[src/rtl/count_stream_decoder_pkg.sv]
// rtl/count_stream_decoder_pkg.sv - shared state and direction encodings for the count stream decoder
package count_stream_decoder_pkg;

  typedef enum logic [1:0] {
    HUNT   = 2'd0,
    SYNC   = 2'd1,
    LOCKED = 2'd2
  } state_t;

  localparam logic DIR_UP = 1'b0;
  localparam logic DIR_DN = 1'b1;

endpackage

[src/rtl/count_step_classify.sv]
// rtl/count_step_classify.sv - classifies one observed count step as up, down or illegal
module count_step_classify #(
  parameter int WIDTH = 3
) (
  input  logic [WIDTH-1:0] i_prev,
  input  logic [WIDTH-1:0] i_val,
  output logic             o_is_up,
  output logic             o_is_dn,
  output logic             o_is_bad
);

  logic [WIDTH-1:0] w_delta;

  // Modular difference makes both wrap directions fall out naturally.
  assign w_delta  = i_val - i_prev;
  assign o_is_up  = (w_delta == WIDTH'(1));
  assign o_is_dn  = (w_delta == {WIDTH{1'b1}});
  assign o_is_bad = ~(o_is_up | o_is_dn);

endmodule

[src/rtl/count_stream_decoder.sv]
// rtl/count_stream_decoder.sv - recovers direction from an up/down count stream and tracks lock/health
module count_stream_decoder
  import count_stream_decoder_pkg::*;
#(
  parameter int WIDTH    = 3,
  parameter int LOCK_LEN = 3,
  parameter int ERR_W    = 8
) (
  input  logic             clk,
  input  logic             n_rst,
  input  logic             in_en,
  input  logic [WIDTH-1:0] in_val,
  input  logic             clr_err,
  output logic             dir_out,
  output logic             dir_vld,
  output logic             locked,
  output logic             step_err,
  output logic [ERR_W-1:0] err_cnt
);

  localparam int RUN_W = $clog2(LOCK_LEN + 1);

  state_t           r_state;
  state_t           w_state_nxt;
  logic [RUN_W-1:0] r_run_cnt;
  logic [RUN_W-1:0] w_run_nxt;
  logic [RUN_W-1:0] w_run_inc;
  logic [WIDTH-1:0] r_prev;
  logic             r_have_prev;
  logic             r_dir_out;
  logic             r_dir_vld;
  logic             r_locked;
  logic             r_step_err;
  logic [ERR_W-1:0] r_err_cnt;
  logic             w_is_up;
  logic             w_is_dn;
  logic             w_is_bad;
  logic             w_eval;
  logic             w_bad_step;

  count_step_classify #(.WIDTH(WIDTH)) u_classify (
    .i_prev   (r_prev),
    .i_val    (in_val),
    .o_is_up  (w_is_up),
    .o_is_dn  (w_is_dn),
    .o_is_bad (w_is_bad)
  );

  // The very first sample after reset is only a reference, never a step.
  assign w_eval     = in_en & r_have_prev;
  assign w_bad_step = w_eval & w_is_bad;
  assign w_run_inc  = r_run_cnt + RUN_W'(1);

  always_ff @(posedge clk or negedge n_rst) begin
    if (!n_rst) begin
      r_state   <= HUNT;
      r_run_cnt <= '0;
    end else begin
      r_state   <= w_state_nxt;
      r_run_cnt <= w_run_nxt;
    end
  end

  always_comb begin
    w_state_nxt = r_state;
    w_run_nxt   = r_run_cnt;
    if (w_eval) begin
      if (w_is_bad) begin
        w_state_nxt = HUNT;
        w_run_nxt   = '0;
      end else begin
        case (r_state)
          HUNT: begin
            w_run_nxt   = RUN_W'(1);
            w_state_nxt = (LOCK_LEN <= 1) ? LOCKED : SYNC;
          end
          SYNC: begin
            w_run_nxt = w_run_inc;
            if (w_run_inc >= RUN_W'(LOCK_LEN)) begin
              w_state_nxt = LOCKED;
            end
          end
          LOCKED: begin
            w_state_nxt = LOCKED;
          end
          default: begin
            w_state_nxt = HUNT;
            w_run_nxt   = '0;
          end
        endcase
      end
    end
  end

  always_ff @(posedge clk or negedge n_rst) begin
    if (!n_rst) begin
      r_prev      <= '0;
      r_have_prev <= 1'b0;
      r_dir_out   <= DIR_UP;
      r_dir_vld   <= 1'b0;
      r_locked    <= 1'b0;
      r_step_err  <= 1'b0;
      r_err_cnt   <= '0;
    end else begin
      r_step_err <= 1'b0;
      r_locked   <= (w_state_nxt == LOCKED);
      if (in_en) begin
        r_prev      <= in_val;
        r_have_prev <= 1'b1;
        if (!r_have_prev) begin
          r_dir_vld <= 1'b0;
        end else if (w_is_bad) begin
          r_step_err <= 1'b1;
          r_dir_vld  <= 1'b0;
        end else if (w_is_up) begin
          r_dir_out <= DIR_UP;
          r_dir_vld <= 1'b1;
        end else if (w_is_dn) begin
          r_dir_out <= DIR_DN;
          r_dir_vld <= 1'b1;
        end
      end
      // A clear coinciding with an illegal step leaves that step counted.
      if (clr_err) begin
        r_err_cnt <= {{(ERR_W-1){1'b0}}, w_bad_step};
      end else if (w_bad_step && (r_err_cnt != {ERR_W{1'b1}})) begin
        r_err_cnt <= r_err_cnt + ERR_W'(1);
      end
    end
  end

  assign dir_out  = r_dir_out;
  assign dir_vld  = r_dir_vld;
  assign locked   = r_locked;
  assign step_err = r_step_err;
  assign err_cnt  = r_err_cnt;

endmodule

[config.mk]
export PLATFORM = asap7
export DESIGN_NAME = count_stream_decoder
export DESIGN_NICKNAME = d
export VERILOG_FILES = /design/src/rtl/count_stream_decoder_pkg.sv /design/src/rtl/count_step_classify.sv /design/src/rtl/count_stream_decoder.sv
export SDC_FILE = /design/constraint.sdc
export NUM_CORES = 1
export LEC_CHECK = 0
export BUFFER_PORTS_ARGS = -buffer_cell BUFx2_ASAP7_75t_R
export CAP_MARGIN = 10
export CORE_MARGIN = 1
export CORE_UTILIZATION = 60
export CORNER = BC
export DETAILED_ROUTE_END_ITERATION = 8
export PLACE_DENSITY = 0.91
export SKIP_CTS_REPAIR_TIMING = 1
export SYNTH_ARGS = -nofsm -noshare
export SYNTH_HDL_FRONTEND = slang
export SYNTH_SLANG_ARGS = --single-unit
export TNS_END_PERCENT = 100
[constraint.sdc]
# times in ps, capacitances in fF
create_clock -name clk -period 450 [get_ports clk]
set_input_delay 67.5 -clock clk [delete_from_list [all_inputs] [get_ports clk]]
set_output_delay 67.5 -clock clk [all_outputs]
set_load 2 [all_outputs]
[asap7_excerpts/config.mk]
# Some lines of asap7/config.mk
# A value set with ?= is a default, which the design's own settings replace.
export DONT_USE_CELLS          = *x1p*_ASAP7* *xp*_ASAP7*
export DONT_USE_CELLS          += SDF* ICG*
export IO_PLACER_H             ?= M4
export IO_PLACER_V             ?= M5
export MIN_ROUTING_LAYER       ?= M2
export MIN_CLK_ROUTING_LAYER   ?= M4
export MAX_ROUTING_LAYER       ?= M7
[asap7_excerpts/tech.lef]
# Some lines of asap7/lef/asap7_tech_1x_201209.lef
LAYER M2
  TYPE ROUTING ;
  DIRECTION HORIZONTAL ;
  WIDTH 0.018 ;
  PITCH 0.045 0.036 ;
END M2
LAYER M3
  TYPE ROUTING ;
  DIRECTION VERTICAL ;
  PITCH 0.036 ;
  WIDTH 0.018 ;
END M3
LAYER M4
  TYPE ROUTING ;
  DIRECTION HORIZONTAL ;
  PITCH 0.048 ;
  WIDTH 0.024 ;
END M4
LAYER M5
  TYPE ROUTING ;
  DIRECTION VERTICAL ;
  PITCH 0.048 ;
  WIDTH 0.024 ;
END M5
LAYER M6
  TYPE ROUTING ;
  DIRECTION HORIZONTAL ;
  PITCH 0.064 ;
  WIDTH 0.032 ;
END M6
LAYER M7
  TYPE ROUTING ;
  DIRECTION VERTICAL ;
  PITCH 0.064 ;
  WIDTH 0.032 ;
  TYPE ROUTING ;
  DIRECTION VERTICAL ;
END M7
# Some lines of asap7/lef/asap7sc7p5t_28_R_1x_220121a.lef
SITE asap7sc7p5t
  CLASS CORE ;
  SIZE 0.054 BY 0.270 ;
END asap7sc7p5t
[asap7_excerpts/setRC.tcl]
# Some lines of asap7/setRC.tcl
# Resistance in kohm and capacitance in fF, per um of wire. Final timing uses extracted values instead.
set_layer_rc -layer M2 -resistance 4.62311E-02 -capacitance 1.84542E-01
set_layer_rc -layer M3 -resistance 3.63251E-02 -capacitance 1.53955E-01
set_layer_rc -layer M4 -resistance 2.03083E-02 -capacitance 1.89434E-01
set_layer_rc -layer M5 -resistance 1.93005E-02 -capacitance 1.71593E-01
set_layer_rc -layer M6 -resistance 1.18619E-02 -capacitance 1.76146E-01
set_layer_rc -layer M7 -resistance 1.25311E-02 -capacitance 1.47030E-01
set_wire_rc -signal -resistance 3.23151E-02 -capacitance 1.73323E-01
set_wire_rc -clock -resistance 5.13971E-02 -capacitance 1.44549E-01
[asap7_excerpts/cells.lib]
/* Excerpt of the cell library that the flow read, with its values unchanged. Cells: for some kinds
   of gate, the type with the most instances after synthesis. It also covers part of the worst setup
   path after layout. Delay tables are given for some arcs of that path, cut to the rows and columns
   near its slews and loads. Where several tables fit an arc's edges, the slowest sets its delay;
   tables that set no delay on this path are left out. The other tables are samples, cut to their
   first index points. All files have the units and conditions of the first. Other cells, attributes
   and tables are omitted. */
/* asap7/lib/NLDM/asap7sc7p5t_AO_RVT_FF_nldm_211120.lib.gz */
library (asap7sc7p5t_AO_RVT_FF_nldm_211120) {
  delay_model : table_lookup;
  capacitive_load_unit (1,ff);
  leakage_power_unit : "1pW";
  time_unit : "1ps";
  voltage_unit : "1V";
  nom_temperature : 0;
  nom_voltage : 0.77;
  operating_conditions (PVT_0P77V_0C) {
    process : 1;
    temperature : 0;
    voltage : 0.77;
  }
  lu_table_template (delay_template_7x7_x1) {
    variable_1 : input_net_transition;
    variable_2 : total_output_net_capacitance;
  }
  cell (AO21x1_ASAP7_75t_R) {
    area : 0.08748;
    leakage_power () {
      value : 82.0151;
    }
    pin (Y) {
      direction : output;
      function : "(A1 * A2) + (B)";
      max_capacitance : 46.08;
    }
    pin (A1) {
      direction : input;
      capacitance : 0.620008;
    }
    pin (A2) {
      direction : input;
      capacitance : 0.634173;
    }
    pin (B) {
      direction : input;
      capacitance : 0.634463;
    }
  }
  cell (AOI21x1_ASAP7_75t_R) {
    area : 0.11664;
    pin (Y) {
      direction : output;
      function : "(!A1 * !B) + (!A2 * !B)";
      max_capacitance : 23.04;
      timing () {
        related_pin : "A2";
        timing_sense : negative_unate;
        timing_type : combinational;
        cell_rise (delay_template_7x7_x1) {
          index_1 ("10, 20");
          index_2 ("0.72, 1.44");
          values ( \
            "8.77546, 10.6628", \
            "10.5845, 12.7651" \
          );
        }
      }
    }
    pin (A1) {
      direction : input;
      capacitance : 1.23979;
    }
    pin (A2) {
      direction : input;
      capacitance : 1.08977;
    }
    pin (B) {
      direction : input;
      capacitance : 1.24162;
    }
  }
}
/* asap7/lib/NLDM/asap7sc7p5t_INVBUF_RVT_FF_nldm_220122.lib.gz */
library (asap7sc7p5t_INVBUF_RVT_FF_nldm_211120) {
  cell (INVx1_ASAP7_75t_R) {
    area : 0.04374;
    leakage_power () {
      value : 32.6162;
    }
    pin (Y) {
      direction : output;
      function : "!A";
      max_capacitance : 46.08;
    }
    pin (A) {
      direction : input;
      capacitance : 0.683716;
    }
  }
}
/* asap7/lib/NLDM/asap7sc7p5t_SIMPLE_RVT_FF_nldm_211120.lib.gz */
library (asap7sc7p5t_SIMPLE_RVT_FF_nldm_250407) {
  lu_table_template (delay_template_7x7) {
    variable_1 : input_net_transition;
    variable_2 : total_output_net_capacitance;
  }
  cell (FAx1_ASAP7_75t_R) {
    area : 0.20412;
    pin (CON) {
      direction : output;
      function : "(!A * !B) + (!A * !CI) + (!B * !CI)";
      max_capacitance : 46.08;
    }
    pin (SN) {
      direction : output;
      function : "(A * B * !CI) + (A * !B * CI) + (!A * B * CI) + (!A * !B * !CI)";
      max_capacitance : 46.08;
      timing () {
        related_pin : "CI";
        timing_sense : non_unate;
        timing_type : combinational;
        cell_rise (delay_template_7x7) {
          index_1 ("5, 10");
          index_2 ("0.72, 1.44, 2.88");
          values ( \
            "25.2989, 34.1257, 51.5621", \
            "26.6817, 35.5693, 53.0608" \
          );
        }
      }
    }
    pin (A) {
      direction : input;
      capacitance : 2.04328;
    }
    pin (B) {
      direction : input;
      capacitance : 2.24198;
    }
    pin (CI) {
      direction : input;
      capacitance : 1.65129;
    }
  }
  cell (OR2x2_ASAP7_75t_R) {
    area : 0.08748;
    pin (Y) {
      direction : output;
      function : "(A) + (B)";
      max_capacitance : 92.16;
      timing () {
        related_pin : "A";
        timing_sense : positive_unate;
        timing_type : combinational;
        cell_fall (delay_template_7x7) {
          index_1 ("20, 40");
          index_2 ("1.44, 2.88, 5.76");
          values ( \
            "20.041, 22.4971, 26.5933", \
            "23.4809, 26.0188, 30.2268" \
          );
        }
      }
    }
    pin (A) {
      direction : input;
      capacitance : 0.574119;
    }
    pin (B) {
      direction : input;
      capacitance : 0.572042;
    }
  }
  cell (XNOR2x2_ASAP7_75t_R) {
    area : 0.16038;
    pin (Y) {
      direction : output;
      function : "(A * B) + (!A * !B)";
      max_capacitance : 92.16;
      timing () {
        related_pin : "B";
        timing_sense : negative_unate;
        timing_type : combinational;
        when : "!A";
        cell_fall (delay_template_7x7) {
          index_1 ("40, 80, 160");
          index_2 ("1.44, 2.88");
          values ( \
            "30.3133, 32.8804", \
            "34.0129, 36.5606", \
            "38.8308, 41.4018" \
          );
        }
      }
    }
    pin (A) {
      direction : input;
      capacitance : 1.08224;
    }
    pin (B) {
      direction : input;
      capacitance : 1.01434;
    }
  }
}
/* asap7/lib/NLDM/asap7sc7p5t_SEQ_RVT_FF_nldm_220123.lib */
library (asap7sc7p5t_SEQ_RVT_FF_nldm_220123) {
  lu_table_template (delay_template_7x7) {
    variable_1 : input_net_transition;
    variable_2 : total_output_net_capacitance;
  }
  power_lut_template (passive_power_template_7x1) {
    variable_1 : input_transition_time;
  }
  cell (DFFASRHQNx1_ASAP7_75t_R) {
    area : 0.37908;
    leakage_power () {
      value : 190.671;
    }
    pin (QN) {
      direction : output;
      function : "IQN";
      max_capacitance : 46.08;
      timing () {
        related_pin : "CLK";
        timing_sense : non_unate;
        timing_type : rising_edge;
        cell_fall (delay_template_7x7) {
          index_1 ("20, 40, 80");
          index_2 ("2.88, 5.76");
          values ( \
            "51.0991, 60.73", \
            "55.2367, 64.8754", \
            "60.7485, 70.3828" \
          );
        }
      }
    }
    pin (CLK) {
      direction : input;
      capacitance : 0.503152;
      internal_power () {
        when : "(!D * !RESETN * !SETN * !QN)";
        rise_power (passive_power_template_7x1) {
          index_1 ("5, 10, 20");
          values ( \
            "0.3345, 0.32966, 0.324972" \
          );
        }
      }
    }
    pin (D) {
      direction : input;
      capacitance : 0.623429;
    }
    pin (RESETN) {
      direction : input;
      capacitance : 0.802909;
    }
    pin (SETN) {
      direction : input;
      capacitance : 1.16446;
    }
    ff (IQN,IQNN) {
      clear : "!SETN";
      clocked_on : "CLK";
      next_state : "!D";
      preset : "!RESETN";
    }
  }
}
# After elaboration in Yosys (flattened, before gate mapping)
# Cells that the tools add are included.
# Widths: inputs -> output; s select.
[op_classes]
mux = 16
n_eq_ne = 8
order_cmp = 1
addsub = 3
bitwise = 4
n_reduce_logical = 7
[ops]
columns = ["operator", "count"]
rows = [
  ["$mux 8", 2],
  ["$pmux 2 s3", 2],
  ["$add 8x1->8 const B", 1],
  ["$mux 1", 8],
  ["$mux 2", 4],
  ["$ne 8x8->1 const B", 1],
  ["$eq 2x2->1 const B", 2],
  ["$ne 4x2->1 const B", 1],
  ["$reduce_and 2->1", 2],
  ["$reduce_and 4->1", 1],
  ["$reduce_bool 2->1", 2],
  ["$eq 3x1->1 const B", 1],
  ["$eq 3x3->1 const B", 1],
  ["$sub 3x3->3", 1],
  ["$add 2x1->2 const B", 1],
  ["$and 1x1->1", 2],
  ["$eq 2x1->1 const B", 1],
  ["$ge 2x2->1 const B", 1],
  ["$logic_not 2->1", 1],
  ["$ne 2x2->1 const B", 1],
  ["$logic_and 1x1->1", 1],
  ["$not 1->1", 1],
  ["$or 1x1->1", 1],
]
[totals]
out_inout_bits = 12
regBits = 20
inputBits = 7
word_cells = 48

# Logic depth before layout (Yosys ltp)
[logic_depth]
depth_word = 8
ltp_mapped = 8
mapped_depth_nobuf = 7

# Cells and area by module
# From an unflattened synthesis, not the netlist that was laid out.
[unflattened]
hier_cells = 122
hier_area_um2 = 16.738
[modules_own_cells]
columns = ["mod", "instances", "area_each_um2", "cells_each", "seq_area_each_um2"]
rows = [
  ["count_stream_decoder", 1, 15.119, 108, 7.582],
  ["count_step_classify", 1, 1.618, 14, 0.000],
]

# Worst setup path after synthesis
# OpenSTA, ideal clock, no wires.
[synth_timing]
kind = "input to register"
startpoint = "input in_val[0]"
endpoint = "register r_err_cnt[7] (netlist: err_cnt[7])"
setup_slack_ps = 183.3
arrival_time_ps = 251.6
stages = 8
path_cell_list = "OR2x2 -> FAx1 -> XNOR2x2 -> XNOR2x1 -> AND2x2 -> BUFx3 -> OR5x1 -> AOI21x1"
[synth_via]
elab_chain_len = 7
[synth_lines]
columns = ["element", "line_no", "text"]
rows = [
  ["from (decl)", "count_stream_decoder.sv:12", "input logic [WIDTH-1:0] in_val,"],
  ["$sub 3x3->3 *", "count_step_classify.sv:15", "assign w_delta = i_val - i_prev;"],
  ["$eq 3x1->1 or $eq 3x3->1 (tied branches)", "count_step_classify.sv:16, count_step_classify.sv:17", ""],
  ["$or 1x1->1 *", "count_step_classify.sv:18", "assign o_is_bad = ~(o_is_up | o_is_dn);"],
  ["$not 1->1 *", "count_step_classify.sv:18", ""],
  ["$and 1x1->1 *", "count_stream_decoder.sv:51", "assign w_bad_step = w_eval & w_is_bad;"],
  ["$logic_and 1x1->1 *", "count_stream_decoder.sv:126", "end else if (w_bad_step && (r_err_cnt != {ERR_W{1'b1}})) begin"],
  ["$reduce_bool 2->1 (no source line) *", "-", ""],
  ["to (signal assigned)", "count_stream_decoder.sv:125", "r_err_cnt <= {{(ERR_W-1){1'b0}}, w_bad_step};"],
  ["to (signal assigned)", "count_stream_decoder.sv:127", "r_err_cnt <= r_err_cnt + ERR_W'(1);"],
  ["to (decl)", "count_stream_decoder.sv:34", "logic [ERR_W-1:0] r_err_cnt;"],
]
# Mark *: on every way between the ends. The rest lies on a longest branch, timed or not.
# A chain may end at the register's enable or synchronous reset.

# Worst setup path in the final report
[layout_timing]
startpoint = "register r_prev[0]"
endpoint = "register r_err_cnt[7] (netlist: err_cnt[7])"
[layout_via]
elab_chain_len = 7
[layout_lines]
columns = ["element", "line_no", "text"]
rows = [
  ["from (decl)", "count_stream_decoder.sv:28", "logic [WIDTH-1:0] r_prev;"],
  ["from (signal assigned)", "count_stream_decoder.sv:108", "r_prev <= in_val;"],
  ["$sub 3x3->3 *", "count_step_classify.sv:15", ""],
  ["$eq 3x1->1 or $eq 3x3->1 (tied branches)", "count_step_classify.sv:16, count_step_classify.sv:17", ""],
  ["$or 1x1->1 *", "count_step_classify.sv:18", ""],
  ["$not 1->1 *", "count_step_classify.sv:18", ""],
  ["$and 1x1->1 *", "count_stream_decoder.sv:51", ""],
  ["$logic_and 1x1->1 *", "count_stream_decoder.sv:126", ""],
  ["$reduce_bool 2->1 (no source line) *", "-", ""],
]
# Marks and branches as above.

# Use of the excerpt's cells after synthesis
[synth_cell_usage]
columns = ["cell", "count", "area_um2"]
rows = [
  ["INVx1", 23, 1.006],
  ["DFFASRHQNx1", 20, 7.582],
  ["AO21x1", 9, 0.787],
  ["XNOR2x2", 4, 0.642],
  ["OR2x2", 4, 0.350],
  ["AOI21x1", 2, 0.233],
  ["FAx1", 1, 0.204],
  ["other types (25)", 56, 6.080],
  ["all cells", 119, 16.884],
]

# Slew, load and delay along the final worst setup path
# With extracted wires. A load is pins plus wire; the timer also models wire resistance, so a delay can differ from the table's value at that load.
[layout_path_start]
kind = "register to register"
launch_clock_arrival_ps = 35.5
[layout_arcs]
columns = ["cell", "pins", "edge_in_out", "wire_delay_in_ps", "in_slew_ps", "fanout", "load_fF", "cell_delay_ps"]
rows = [
  ["DFFASRHQNx1", "CLK -> QN", "rise -> fall", 0.0, 27.7, 3, 3.49, 54.5],
  ["OR2x2", "A -> Y", "fall -> fall", 0.5, 30.9, 1, 1.89, 22.6],
  ["FAx1", "CI -> SN", "fall -> rise", 0.2, 9.7, 2, 1.79, 39.7],
  ["XNOR2x2", "B -> Y", "rise -> fall", 0.1, 43.9, 1, 1.95, 31.5],
  ["XNOR2x1", "B -> Y", "fall -> fall", 0.2, 10.6, 4, 3.49, 20.7],
  ["AND2x2", "B -> Y", "fall -> fall", 0.3, 20.9, 11, 8.78, 28.2],
  ["OR5x1", "D -> Y", "fall -> fall", 0.7, 26.7, 1, 1.18, 36.5],
  ["AOI21x1", "A2 -> Y", "fall -> rise", 0.1, 14.2, 1, 0.73, 9.6],
]
[layout_path_end]
arrival_time_ps = 280.9
required_ps = 471.8
setup_slack_ps = 190.9

==> results.toml <==
[outcome]
outcome = "finished, final reports clean"

[setup_path]
crit_required_ps = 472
cp-start-kind = "flop"
arrival_ps = 281
critPathCaptureType = "flop"
crit_path_max_fanout = 11
path_class = "flop to flop"

[placement]
detailed_place_hpwl_um = 240
place_inst = 190
portBuffers = 18
gp_congestion = 0.505

[finish]
post-route-util = 0.748
n_antenna_cell = 0
drive_gt1_frac = 0.301
final_cells = 194
layout.nets = 165
area_delta_synth_final_pct = 19.1

[cts]
cts.sinks = 20
clk_pin_slew_worst_paths_ps = 28
cts-buffers-inserted = 3
cts_tree = "done"
htree_levels = 1
root_buffer = "BUFx2"
clock_path_buffers = 2
clk_latency_ps = 36

[min_path]
hp-class = "input pin to async pin"

[routing]
route.m3.wl_um = 170
ant_nets = 0
wl_m2_um = 89
drt_iter0_markers = 23
num_vias = 1171
routed-wl-m4_um = 31
wl_per_cell_um = 1.56
drc = 0
wl_um = 303
vias_per_cell = 6.04
dr.pass1.iters = 2

[synthesis]
ys_ff_latch = 20
yosysUniqueCellTypes = 32
yosys_warnings = 1
syn_area_per_cell_sq_um = 0.142
syn_inst = 119
syn-cell-area_sq_um = 16.9
yosysSeqAreaShare = 0.449

[global_route]
grt_use_total = 0.0768
grt_pass1_vias = 1158
grt_pass1_wl_um = 501
grt_overflow_total = 0
grt_max_degree = 21

[sta]
rsz0062_at_grt = "false"
slew_viol_final = 0
final_hold_viol_count = 0
timing.hold.ws_ps = 36.9
worst_slew_pin_slew_ps = 64.3
finalSetupViolations = 0
period_share = 0.576
finalCriticalPeriod_ps = 259
max_clock_freq_mhz = 3860
skew_ps = 3.69
relSlewSlack = 0.799
setup_tns_ps = 0

[floorplanning]
fp.coreArea_sq_um = 26.9
io_pins = 19
initial_utilization = 0.628
fp.dieW_um = 7.30
dieArea_sq_um = 53.3
rows = 19
dieHeight_um = 7.30

[power_and_ir_drop]
power_uw = 161
power_leakage_nw = 9.70
peakVddDrop_mv = 3.78
cellPowerDensity_mw_per_mm2 = 7990

[job]
drv_cap = 0
area by class of cell:
type,instances,area [sq um]
inverters,23,1.01
repair buffers,18,1.31
fillers,141,6.77
flip-flops and latches,20,7.58
well taps,38,1.11
clock buffers,3,0.219
multi-input cells,71,7.93
tie cells,20,0.875
clock inverters,1,0.0729
through the flow:
stage	instance area [sq um]	setup WS [ps]
2_1_floorplan	17.7	183
6_report	20.1	191
4_1_cts	20.1	192
3_3_place_gp	19.8	172
3_5_place_dp	19.8	168
5_1_grt	20.1	183
critical path, stage by stage (launching register included):
cell and delay [ps]:
DFFASRHQNx1 54, OR2x2 23, FAx1 40, XNOR2x2 32, XNOR2x1 21, AND2x2 28, OR5x1 37, AOI21x1 10
cell usage in the layout, fill, tap and decap left out, types with 2 or more instances in the layout:
cell type    synthesis  layout
AO21x1               9       9
OR2x2                4       4
OR3x4                3       3
AND4x1               2       2
AND3x1               4       4
XNOR2x2              4       4
AOI21x1              2       2
DFFASRHQNx1         20      20
TIEHIx1              1      20
AND2x2               4       4
OR3x1                3       3
INVx1               23      23
OA21x2               4       4
AO32x1               2       2
NOR2x1               6       6
OR5x1                4       4
BUFx2                2      21
AOI211x1             2       2
NAND2x1              6       6
synth_stat cells, drive strengths merged:
cell type | number | area share
XOR2 | 1 | 0.0095
OA211 | 1 | 0.0069
NOR3 | 1 | 0.017
OR5 | 5 | 0.035
OR4 | 2 | 0.013
AOI21 | 2 | 0.014
AND3 | 4 | 0.021
DFFASRHQN | 20 | 0.45
OAI22 | 1 | 0.0086
OAI21 | 1 | 0.0069
NAND2 | 6 | 0.031
AO32 | 2 | 0.014
AOI211 | 2 | 0.021
XNOR2 | 5 | 0.048
AND4 | 2 | 0.012
AO21 | 9 | 0.047
TIEHI | 1 | 0.0026
INV | 23 | 0.060
OA21 | 4 | 0.024
OR3 | 6 | 0.039
BUF | 4 | 0.019
NOR2 | 6 | 0.031
OA22 | 1 | 0.0086
OR2 | 4 | 0.021
AND2 | 4 | 0.021
FA | 1 | 0.012
AOI22 | 1 | 0.0086
per-layer routing:
metal	GRT usage	share of wire	up-vias
M1	-	-	447
M6	0	0	0
M5	0.0341	0.036	0
M3	0.177	0.56	83
M7	0	0	-
M4	0.0219	0.10	18
M2	0.139	0.29	623
sequential cells by signal, summed over array words and instances, names as in the netlist:
| name | cells |
|---|---|
| step_err | 1 |
| err_cnt | 8 |
| dir_vld | 1 |
| locked | 1 |
| r_prev | 3 |
| r_run_cnt | 2 |
| dir_out | 1 |
| r_state | 2 |
| r_have_prev | 1 |
logic make-up (layout without fill, tap and decap cells):
logic type	Yosys count	in the layout	share of synthesized area
AO/OA/AOI/OAI	24	24	0.159
XOR/XNOR	6	6	0.0579
adder cells (fa/ha/maj)	1	1	0.0121
buffers and inverters	27	45	0.0786
flip-flops	20	20	0.449
other	1	20	0.00259
AND/OR/NAND/NOR	40	40	0.241
report_power, final:
group / switching (mW) / internal (mW) / leakage, nW
Sequential: 0.00962 / 0.0593 / 2.15
Combinational: 0.0317 / 0.0275 / 7.37
Clock: 0.0222 / 0.0103 / 0.179
path summary, 6_finish.rpt:
kind                            start         end  slack [ps]  cells past startpoint
min in group clk              clr_err  err_cnt[3]          42                      2
max in group asynchronous       n_rst   r_prev[2]         399                      1
max                         r_prev[0]  err_cnt[7]         191                      7
min reg2reg                err_cnt[7]  err_cnt[7]          43                      1
max reg2reg                 r_prev[0]  err_cnt[7]         191                      7
min                             n_rst   r_prev[1]          37                      1
(Power assumes the default switching activity.)
